==> config.mk <==
export PLATFORM = asap7
export DESIGN_NAME = uart_tx
export DESIGN_NICKNAME = d
export VERILOG_FILES = /design/src/rtl/uart_tx.sv
export SDC_FILE = /design/constraint.sdc
export NUM_CORES = 1
export LEC_CHECK = 0
export BUFFER_PORTS_ARGS = -buffer_cell BUFx2_ASAP7_75t_R
export CORE_UTILIZATION = 39
export CORNER = BC
export CTS_BUF_LIST = BUFx16f_ASAP7_75t_R
export DETAILED_ROUTE_END_ITERATION = 8
export SETUP_SLACK_MARGIN = 2.0
export SYNTH_ARGS = -nofsm -noshare
export SYNTH_HDL_FRONTEND = slang
export SYNTH_SLANG_ARGS = --single-unit
==> constraint.sdc <==
# times in ps, capacitances in fF
create_clock -name clock -period 470 [get_ports clock]
set_input_delay 47 -clock clock [delete_from_list [all_inputs] [get_ports clock]]
set_output_delay 47 -clock clock [all_outputs]
set_load 1 [all_outputs]
==> src/rtl/uart_tx.sv <==
// FIFO-fed UART transmitter: start bit, DATA_WIDTH data bits LSB first, optional parity, STOP_BITS stop bits.
// Define UART_TX_PARITY_EN to compile in an even-parity bit between the data and stop bits.
`timescale 1ns/1ps
module uart_tx #(
    parameter int CLK_DIV    = 16,
    parameter int DATA_WIDTH = 8,
    parameter int STOP_BITS  = 1
) (
    input  logic                  clock,
    input  logic                  aclr_n,
    input  logic                  fifo_empty,
    input  logic [DATA_WIDTH-1:0] fifo_q,
    output logic                  fifo_rdreq,
    output logic                  txd,
    output logic                  busy,
    output logic                  tx_done
);
    localparam int              IW        = $clog2(DATA_WIDTH) + 1;
    localparam logic [15:0]     BAUD_LAST = 16'(CLK_DIV - 1);
    localparam logic [IW-1:0]   DATA_LAST = IW'(DATA_WIDTH - 1);
    localparam logic [IW-1:0]   STOP_LAST = IW'(STOP_BITS - 1);

    typedef enum logic [2:0] {
        IDLE,
        READ,
        LOAD,
        START,
        DATA,
`ifdef UART_TX_PARITY_EN
        PARITY,
`endif
        STOP
    } state_t;

    state_t                state, state_nxt;
    logic [15:0]           baud;
    logic [IW-1:0]         bit_idx;
    logic [DATA_WIDTH-1:0] shreg;
    logic [DATA_WIDTH-1:0] shreg_sh;
    logic                  tick;

    assign tick       = (baud == BAUD_LAST);
    assign shreg_sh   = shreg >> bit_idx;
    assign fifo_rdreq = (state == READ);
    assign busy       = (state != IDLE);
    // bit_idx doubles as the stop-bit counter so two stop bits need no extra state
    assign tx_done    = (state == STOP) && tick && (bit_idx == STOP_LAST);

    always_ff @(posedge clock or negedge aclr_n) begin
        if (!aclr_n) state <= IDLE;
        else         state <= state_nxt;
    end

    always_comb begin
        state_nxt = state;
        txd       = 1'b1;
        case (state)
            IDLE:  if (!fifo_empty) state_nxt = READ;
            READ:  state_nxt = LOAD;
            LOAD:  state_nxt = START;
            START: begin
                txd = 1'b0;
                if (tick) state_nxt = DATA;
            end
            DATA: begin
                txd = shreg_sh[0];
                if (tick && bit_idx == DATA_LAST)
`ifdef UART_TX_PARITY_EN
                    state_nxt = PARITY;
            end
            PARITY: begin
                txd = ^shreg;
                if (tick) state_nxt = STOP;
`else
                    state_nxt = STOP;
`endif
            end
            STOP:  if (tick && bit_idx == STOP_LAST) state_nxt = fifo_empty ? IDLE : READ;
            default: state_nxt = IDLE;
        endcase
    end

    always_ff @(posedge clock or negedge aclr_n) begin
        if (!aclr_n) begin
            baud    <= '0;
            bit_idx <= '0;
            shreg   <= '0;
        end else begin
            if (state_nxt != state || tick) baud <= '0;
            else                            baud <= baud + 16'd1;
            if (state_nxt != state) bit_idx <= '0;
            else if (tick)          bit_idx <= bit_idx + IW'(1);
            if (state == LOAD) shreg <= fifo_q;
        end
    end
endmodule

# After elaboration in Yosys (flattened, before gate mapping)
# Index checks and enable logic that the tools add are counted.
[classes]
addsub = 2
n_eq_ne = 8
n_shift = 1
muxes = 10
n_reduce_logical = 9
[ops]
columns = ["operator", "count"]
rows = [
  ["3-bit one-hot mux with 6 select lines", 1],
  ["16-bit by 1-bit adder with 16-bit output (second input constant)", 1],
  ["16-bit by 4-bit == test with 1-bit output (second input constant)", 1],
  ["16-bit two-way mux", 1],
  ["3-bit two-way mux", 4],
  ["4-bit two-way mux", 2],
  ["8-bit by 4-bit right shift with 1-bit output", 1],
  ["3-bit by 2-bit == test with 1-bit output (second input constant)", 2],
  ["3-bit == test (second input constant)", 2],
  ["4-bit by 1-bit adder with 4-bit output (second input constant)", 1],
  ["4-bit by 3-bit == test with 1-bit output (second input constant)", 1],
  ["1-bit logical AND", 4],
  ["4-bit logical NOT", 1],
  ["3-bit by 1-bit == test with 1-bit output (second input constant)", 1],
  ["3-bit logical NOT", 1],
  ["3-bit != test", 1],
  ["3-bit nonzero test", 1],
  ["1-bit one-hot mux with 2 select lines", 1],
  ["2-bit nonzero test", 1],
  ["1-bit logical OR", 1],
  ["1-bit two-way mux", 1],
]
[totals]
reg_bits = 31
input_bits = 11
output_inout_bits = 4
word_cells = 34

# Depth between registers and ports, before layout
# Gate-level depths: netlist (run 1).
[depth]
depth_word = 7
ltp_mapped = 7
mapped_depth_nobuf = 5

# Worst setup path before layout (run 1)
# No wires, ideal clock.
[synth_path]
kind = "reg2reg"
start = "register baud[0]"
end = "register baud[15]"
setup_ps = 14.8
arrival_time_ps = 220.1
t_required_ps = 455.2
setup_slack_ps = 235.2
path_stages_with_launch = 7
n_path_buf = 1
period_less_slack_ps = 234.8
path_cell_list = "DFFASRHQNx1 > BUFx6f > OR5x1 > OR5x1 > OR4x1 > XOR2x2 > AND3x2"
[synth_via]
elab_chain_cells = 7
word_cells_on_any_way = 11
classes_between = "1 x add/sub; 2 x eq/ne; 5 x mux; 3 x reduce/logical"
[synth_rtl]
columns = ["item", "line", "text"]
rows = [
  ["start, declared", "36", "logic [15:0] baud;"],
  ["start signal, assigned", "90", "else baud <= baud + 16'd1;"],
  ["16-bit by 4-bit == test with 1-bit output", "42", "assign tick = (baud == BAUD_LAST);"],
  ["1-bit logical AND, on equally long branches", "78, 67", ""],
  ["3-bit two-way mux, on equally long branches", "78, 67", ""],
  ["3-bit one-hot mux with 6 select lines", "57", "case (state)"],
  ["3-bit != test", "89", "if (state_nxt != state || tick) baud <= '0;"],
  ["1-bit logical OR", "89", ""],
  ["16-bit two-way mux *", "89", ""],
]
# Every way passes the cells marked *; elsewhere a longest branch is shown, timed or not.
# A chain may end at the register's enable or synchronous reset.

# Final worst setup path (run 1)
[layout_path]
start = "register bit_idx[0]"
end = "output port txd"
[layout_via]
elab_chain_cells = 2
[layout_rtl]
columns = ["item", "line", "text"]
rows = [
  ["start, declared", "37", "logic [IW-1:0] bit_idx;"],
  ["start signal, assigned", "92", "else if (tick) bit_idx <= bit_idx + IW'(1);"],
  ["8-bit by 4-bit right shift with 1-bit output", "43", "assign shreg_sh = shreg >> bit_idx;"],
  ["1-bit one-hot mux with 2 select lines", "57", ""],
  ["end, declared", "14", "output logic txd,"],
]
# Every way passes these cells.

==> impl_metrics.yaml, run 1 <==
yosys:
  synth_top_area_share_pct: 45.9
  synth_seq_cells: 31
  ys.flop_type: "DFFASRHQNx1"
  yosys.area_share.xor_xnor_pct: 7.51
  yosys.cell_types.count: 28
  synth_comb_area_leader: "simple AND/OR/NAND/NOR gates"
  ys_async_sr_fraction_pct: 100
  synthCells: 175
  netlist_top_cells_area: "DFFASRHQNx1, AND3x1, XOR2x2"
  synth_common_cells: "DFFASRHQNx1, AND3x1, INVx1, AND4x1, NAND2x1"
  ys_warn_count: 1
  yosys.area_share.simple_pct: 29.8
  netlist_area_sq_um: 25.6
  synth_compound_area_share_pct: 10.6
  syn_area_per_cell_sq_um: 0.146
  yosysMostFrequentCell: "DFFASRHQNx1"
  synthAdderAreaFrac_pct: 0
  synth_top_area_cell: "DFFASRHQNx1"
  yosysSeqAreaShare_pct: 45.9
power_and_ir_drop:
  peakVddDrop_uv: 2310
  leakagePower_nw: 15.8
  finalPower_w: 0.000221
  internal-power_w: 0.000171
  sw_frac_of_total_pct: 22.8
  p_switching_w: 0.0000504
  seqPwrFrac_pct: 31.5
  power_density_nw_per_um2: 7250
  clock_power_share_pct: 64.0
  p_comb_share_pct: 4.5
drt:
  drtIter0Drc: 55
  drt-pass1-iter-count: 3
  wirelength_um: 413
  m3_length_um: 188
  routed.top_layer: "M5"
  drc_errors: 0
  dr_total_vias: 1644
  drt-m2-wl_um: 180
  drtAntennaViolNets: 0
  viasPerCell: 6.00
  m4_length_um: 22
  wl_per_cell_um: 1.51
timing:
  period_minus_slack_ps: 260
  post-route-period-util_pct: 55.3
  hold_violations: 0
  slew-limit-headroom_pct: 68.1
  max_clock_freq_mhz: 3850
  skew_ps: 2.23
  setup_viol: 0
  holdWs_ps: 28.9
  rsz0062_at_grt: "no"
  tightest_slew_ps: 102
  slew_viol_final: 0
  finalSetupTns_ps: 0
cts:
  numCtsBuffers: 5
  clk_path_buf_depth: 2
  clkLatencyLatePin_ps: 31
  post-cts-setup-buffer-count: 0
  clock-sinks: 31
  cts_tree: "built"
  root_buffer: "BUFx16f"
  path_clk_slew_ps: 7
  post_cts_resized: 0
  cts_hold_buf: 0
  h-tree-depth: 2
grt:
  grt_pass1_wl_um: 680
  grt_max_degree: 32
  gr-total-overflow: 0
  grt_pass1_vias: 1528
  track_usage_pct: 5.37
floorplan:
  chipHeight_um: 10.1
  dieArea_sq_um: 102
  row_count: 29
  die-width_um: 10.1
  initial_core_util_pct: 40.7
  design.portCount: 15
  core_area_sq_um: 63.0
placement:
  dpl_cell_area_sq_um: 28.8
  dpl.hpwl_um: 292
  portBuffers: 14
  place_congestion: 0.530
finish:
  drive_gt1_share_pct: 25.0
  nets: 226
  insertedDiodeCount: 0
  final-seq-area_sq_um: 11.8
  finalInstanceArea_sq_um: 30.5
  syn2layout_area_growth_pct: 19.1
  nFillCells: 347
  multi_input_area_sq_um: 12.3
worst_setup_path:
  path_max_fanout: 8
  critPathLaunchType: "flop"
  end_kind: "output port"
  cp.required_ps: 423
  worstSetupPathType: "flop to output port"
  critPathArrivalTime_ps: 213
min_path:
  hold_path.class: "input port to flop"
run:
  max_cap_violations: 0
status:
  outcome: "completed"
==> power by group through the flow <==
| stage | Clock (W) | Combinational [W] | Sequential, W |
|---|---|---|---|
| detailed placement | 0 | 0.00000986 | 0.0000706 |
| floorplan | 0 | 0.00000563 | 0.0000705 |
| global route | 0.000147 | 0.0000107 | 0.0000697 |
| finish | 0.000142 | 0.00000987 | 0.0000696 |
| global placement | 0 | 0.00000985 | 0.0000706 |
| CTS | 0.000143 | 0.00000989 | 0.0000697 |
==> placed cells by master, fill, tap and decap left out <==
cell / n
AND2x2: 7
AND3x1: 20
AND3x2: 1
AND4x1: 12
AND5x1: 2
AND5x2: 1
AO21x1: 9
AO221x1: 1
AOI21x1: 1
BUFx16f: 5
BUFx2: 14
DFFASRHQNx1: 31
INVx1: 17
INVx2: 1
NAND2x1: 12
NAND3x1: 1
NOR2x1: 4
NOR3x1: 1
OA211x2: 5
OA21x2: 5
OAI21x1: 5
OR2x2: 3
OR3x1: 9
OR4x1: 4
OR5x1: 2
TIEHIx1: 31
XNOR2x2: 4
XOR2x2: 8
==> worst max-delay path: stages, from the launching register on <==
cell	delay [ps]
DFFASRHQNx1	60
INVx1	19
OA211x2	32
AO21x1	16
OA211x2	22
OA21x2	17
BUFx2	13
==> kinds of logic after synthesis <==
group           Yosys count
simple gates             79
xor+xnor                 12
buf+inv                  26
compound gates           26
other cells               1
flops                    31
==> cell type report <==
| class | instances | share of cell area, % |
|---|---|---|
| multi-input combinational | 117 | 40.2 |
| clock buffer | 5 | 5.26 |
| sequential | 31 | 38.5 |
| tap | 58 | 5.54 |
| tie | 31 | 4.45 |
| clock inverter | 3 | 0.478 |
| inverter | 15 | 2.15 |
| timing repair buffer | 14 | 3.35 |
==> final timing paths <==
kind | endpoint | cells after the start | slack, ps | start
setup / recovery | txd | 6 | 210 | bit_idx[0]
hold / removal | shreg[6] | 2 | 29 | fifo_q[6]
setup reg to reg | baud[15] | 5 | 214 | baud[8]
hold reg to reg | shreg[3] | 2 | 48 | shreg[3]
max in group asynchronous | shreg[0] | 1 | 417 | aclr_n
min in group asynchronous | baud[14] | 1 | 34 | aclr_n
==> flip-flops by register name (all words and copies together) (netlist names) <==
signal and cells:
bit_idx 4, baud 16, shreg 8, state 3
==> through the flow <==
stage               util, %  setup slack, ps  cells
finish                 48.4              210    274
detailed placement     45.6              217    266
floorplan                 -              235    205
global route           48.4              205    274
global placement       45.6              220    266
CTS                    48.4              209    274
==> metal layers <==
metal / global-route usage (%) / vias up
M1: - / 658
M2: 12.3 / 915
M3: 9.61 / 55
M4: 1.74 / 16
M5: 2.96 / 0
M6: 0 / 0
M7: 0 / -
No activity file was read; power rests on OpenSTA's default activity.
==> run 2, diff against run 1 <==
==> constraint.sdc (replaced) <==
# times in ps, capacitances in fF
create_clock -name clock -period 240 [get_ports clock]
set_input_delay 24 -clock clock [delete_from_list [all_inputs] [get_ports clock]]
set_output_delay 24 -clock clock [all_outputs]
set_load 1 [all_outputs]
==> impl_metrics.yaml, run 2 (same netlist as run 1, synthesis figures left out) <==
cts:
  path_clk_slew_ps: 7
  clock-sinks: 31
  root_buffer: "BUFx16f"
  clk_path_buf_depth: 2
  h-tree-depth: 2
  clkLatencyLatePin_ps: 31
  cts_hold_buf: 0
  numCtsBuffers: 5
  cts_tree: "built"
finish:
  insertedDiodeCount: 0
  nFillCells: 336
  largest_reg_flops: 16
  finalInstanceArea_sq_um: 31.9
  reg.largest.list: "baud (16), shreg (8), bit_idx (4)"
  syn2layout_area_growth_pct: 24.4
  drive_gt1_share_pct: 30.4
  nets: 242
  final_cell_mix: "DFFASRHQNx1, TIEHIx1, AND3x1"
  regMostFlops: "baud"
worst_setup_path:
  reg2reg_to: "baud[15]"
  startpoint: "bit_idx[0]"
  critPathLaunchType: "flop"
  worst_path_most_repeated_cell: "OA211x2"
  slowest_delay_ps: 61
  path_max_fanout: 8
  critPathArrivalTime_ps: 205
  path_cells: "NAND2x1, OA211x2, OR3x1, OA211x2, OA21x2, BUFx2"
  crit_family: "compound AO/OA/AOI/OAI gates"
  r2r_slack_ps: 19
  worstSetupPathType: "flop to output port"
  cpMaxStageDelayCell: "DFFASRHQNx1"
  cp.required_ps: 216
  path_buf_inv: 1
  r2r_cells: 5
  end_kind: "output port"
  timing.rr.start: "baud[0]"
run:
  max_cap_violations: 0
drt:
  drtAntennaViolNets: 0
  dr_total_vias: 1767
  drt-pass1-iter-count: 4
  drtIter0Drc: 37
  wirelength_um: 446
  viasPerCell: 6.14
  drc_errors: 0
  wl_per_cell_um: 1.55
timing:
  max_clock_freq_mhz: 4360
  tightest_slew_ps: 103
  period_minus_slack_ps: 229
  hold_violations: 0
  rsz0062_at_grt: "no"
  finalWorstSetupSlack_ps: 10.5
  slew_viol_final: 0
  finalSetupTns_ps: 0
  slew-limit-headroom_pct: 67.7
  skew_ps: 2.02
  post-route-period-util_pct: 95.6
  setup_viol: 0
grt:
  track_usage_pct: 5.82
  grt_max_degree: 32
  gr-total-overflow: 0
  grt_pass1_vias: 1634
  grt_pass1_wl_um: 743
floorplan:
  chipHeight_um: 10.1
  die-width_um: 10.1
  design.portCount: 15
  dieArea_sq_um: 102
  core_area_sq_um: 63.0
  initial_core_util_pct: 40.7
  row_count: 29
placement:
  dpl_cell_area_sq_um: 30.0
  place_congestion: 0.535
  portBuffers: 14
  dpl.hpwl_um: 310
  place_ws_ps: 20.4
status:
  outcome: "completed"
min_path:
  hold_path.class: "input port to flop"
  min_from: "fifo_q[2]"
  whs_endpoint: "shreg[2]"
  worstHoldPathCells: 2
power_and_ir_drop:
  leakagePower_nw: 18.3
  power_density_nw_per_um2: 13400
  peakVddDrop_uv: 4260
-- run 2: cell count changes in the layout (fill, tap and decap cells not counted) --
| cell | change |
|---|---|
| INVx1 | -2 |
| BUFx6f | +1 |
| BUFx3 | +15 |
-- run 2: worst max-delay path by stage --
stage,to,slack (ps),depth (start not counted)
final,txd,11,6
after detailed placement,baud[15],20,5
after CTS,txd,5,6
after global placement,baud[15],22,5
after global routing,txd,2,6
after floorplan,baud[15],5,6
-- run 2: per-stage QoR --
step	utilization, %	std cells	total power (W)	hold WS, ps
final	50.6	288	0.000427	6.51
after global routing	50.6	288	0.000439	4.37
after CTS	50.3	286	0.000430	5.75
after detailed placement	47.7	280	0.000158	38.9
after global placement	47.7	280	0.000158	38.8
after floorplan	-	205	0.000149	7.10
-- run 2: cell type report --
cell class                 instances  area [sq um]  area share [%]
tie                               31          1.36            4.25
clock inverter                     1        0.0437           0.137
multi-input combinational        117          12.3            38.5
timing repair buffer              30          2.48            7.78
inverter                          15         0.671            2.10
clock buffer                       5          1.60            5.03
tap                               58          1.69            5.31
sequential                        31          11.8            36.9
-- run 2: layer usage --
layer	GRT usage, %	wire length [um]
M2	13.4	189
M3	10.9	215
M4	1.82	25
M5	2.62	16
M6	0	0
M7	0	0
-- run 2: repair_timing --
action | in CTS | in global routing
setup buffers | 0 | 2
setup endpoints to repair | 0 | 1
gates resized for setup | 0 | 1
-- run 2: where the power goes --
part | total, W | switching [W] | internal (W) | leakage, nW
sequential | 0.000136 | 0.00000157 | 0.000135 | 3.48
combinational | 0.0000194 | 0.0000118 | 0.00000753 | 13.1
clock | 0.000271 | 0.0000816 | 0.000190 | 1.65
==> run 3, diff against run 2 <==
--- a/config.mk
+++ b/config.mk
@@ -6,10 +6,14 @@
 export NUM_CORES = 1
 export LEC_CHECK = 0
 export BUFFER_PORTS_ARGS = -buffer_cell BUFx2_ASAP7_75t_R
+export CELL_PAD_IN_SITES_DETAIL_PLACEMENT = 0
+export CELL_PAD_IN_SITES_GLOBAL_PLACEMENT = 1
 export CORE_UTILIZATION = 39
 export CORNER = BC
 export CTS_BUF_LIST = BUFx16f_ASAP7_75t_R
 export DETAILED_ROUTE_END_ITERATION = 8
+export GPL_ROUTABILITY_DRIVEN = 0
+export PLACE_DENSITY_LB_ADDON = 0.1
 export SETUP_SLACK_MARGIN = 2.0
 export SYNTH_ARGS = -nofsm -noshare
 export SYNTH_HDL_FRONTEND = slang
==> impl_metrics.yaml, run 3 (same netlist as run 1, synthesis figures left out) <==
status:
  outcome: "completed"
drt:
  wirelength_um: 466
  drc_errors: 0
  drtIter0Drc: 32
  drtAntennaViolNets: 0
  drt-pass1-iter-count: 2
  dr_total_vias: 1774
  wl_per_cell_um: 1.60
  viasPerCell: 6.10
power_and_ir_drop:
  internal-power_w: 0.000335
  clock_power_share_pct: 64.4
  power_density_nw_per_um2: 13600
  sw_frac_of_total_pct: 23.6
  leakagePower_nw: 18.4
  seqPwrFrac_pct: 31.1
  p_switching_w: 0.000103
  p_comb_share_pct: 4.4
  peakVddDrop_uv: 4780
cts:
  clkLatencyLatePin_ps: 31
  clk_path_buf_depth: 2
  path_clk_slew_ps: 7
  cts_tree: "built"
  cts_hold_buf: 0
  numCtsBuffers: 5
  h-tree-depth: 2
  root_buffer: "BUFx16f"
  clock-sinks: 31
finish:
  final_cell_mix: "DFFASRHQNx1, TIEHIx1, AND3x1"
  multi_input_area_sq_um: 12.3
  final-seq-area_sq_um: 11.8
  drive_gt1_share_pct: 30.9
  insertedDiodeCount: 0
  finalInstanceArea_sq_um: 32.1
  nFillCells: 351
  final_util_pct: 51.0
  regMostFlops: "baud"
  reg.largest.list: "baud (16), shreg (8), bit_idx (4)"
  largest_reg_flops: 16
  syn2layout_area_growth_pct: 25.4
  nets: 243
timing:
  tightest_slew_ps: 103
  slew-limit-headroom_pct: 67.7
  hold_violations: 0
  rsz0062_at_grt: "no"
  slew_viol_final: 0
  holdWs_ps: 6.25
  finalWorstSetupSlack_ps: 10.4
  period_minus_slack_ps: 230
  max_clock_freq_mhz: 4350
  post-route-period-util_pct: 95.7
  skew_ps: 1.80
  finalSetupTns_ps: 0
  setup_viol: 0
placement:
  portBuffers: 14
  dpl_cell_area_sq_um: 29.9
  place_ws_ps: 13.4
  dpl.hpwl_um: 328
grt:
  grt_max_degree: 32
  grt_pass1_vias: 1677
  gr-total-overflow: 0
  track_usage_pct: 6.09
  grt_pass1_wl_um: 780
worst_setup_path:
  critPathLaunchType: "flop"
  worstSetupPathType: "flop to output port"
  slowest_delay_ps: 48
  path_max_fanout: 5
  worst_path_most_repeated_cell: "OA211x2"
  cp.required_ps: 216
  critPathArrivalTime_ps: 206
  path_cells: "BUFx6f, NAND2x1, OA211x2, OR3x1, OA211x2, OA21x2, BUFx2"
  end_kind: "output port"
  cpMaxStageDelayCell: "DFFASRHQNx1"
run:
  max_cap_violations: 0
floorplan:
  chipHeight_um: 10.1
  core_area_sq_um: 63.0
  row_count: 29
  die-width_um: 10.1
  design.portCount: 15
  dieArea_sq_um: 102
  initial_core_util_pct: 40.7
min_path:
  hold_path.class: "input port to flop"
==> run 3: layer usage <==
| metal | wire length, um | up-vias | GRT usage, % |
|---|---|---|---|
| M1 | - | 692 | - |
| M2 | 217 | 1001 | 15.4 |
| M3 | 207 | 71 | 10.4 |
| M4 | 26 | 10 | 2.07 |
| M5 | 15 | 0 | 2.28 |
| M6 | 0 | 0 | 0 |
| M7 | 0 | - | 0 |
==> run 3: power groups by stage <==
stage / registers [W] / clock network, W / logic (W)
after CTS: 0.000136 / 0.000285 / 0.0000194
after global placement: 0.000138 / 0 / 0.0000191
after floorplan: 0.000138 / 0 / 0.0000110
final: 0.000136 / 0.000282 / 0.0000194
after global routing: 0.000136 / 0.000291 / 0.0000208
after detailed placement: 0.000138 / 0 / 0.0000194
==> run 3: final timing paths <==
kind	start	depth (start not counted)	slack [ps]	end
setup / recovery	bit_idx[0]	7	10	txd
hold / removal	fifo_q[6]	2	6	shreg[6]
setup reg to reg	baud[0]	5	11	baud[15]
hold reg to reg	shreg[5]	2	49	shreg[5]
max in group asynchronous	aclr_n	1	208	shreg[3]
min in group asynchronous	aclr_n	1	10	baud[13]
==> run 3: area by class of cell <==
cell class                 instances  area share (%)
multi-input combinational        117            38.2
clock buffer                       5            4.99
timing repair buffer              31            8.17
sequential                        31            36.6
inverter                          15            2.04
tie                               31            4.22
tap                               58            5.27
clock inverter                     3           0.499
==> run 3: metrics by stage <==
step	total power (W)	std cells
2_1_floorplan	0.000149	205
3_3_place_gp	0.000157	278
3_5_place_dp	0.000158	278
4_1_cts	0.000441	288
5_1_grt	0.000448	291
6_report	0.000438	291
==> run 3: timing repair <==
| item | in CTS | in global routing |
|---|---|---|
| resized for setup | 0 | 0 |
| setup endpoints to repair | 1 | 1 |
| setup buffers | 2 | 3 |
==> run 3: critical path: cells and delay by family (launching register included) <==
family,cells,cell delay (ps)
AND/OR/NAND/NOR,2,26
AO/OA/AOI/OAI,3,69
buffers and inverters,2,31
flip-flops,1,48
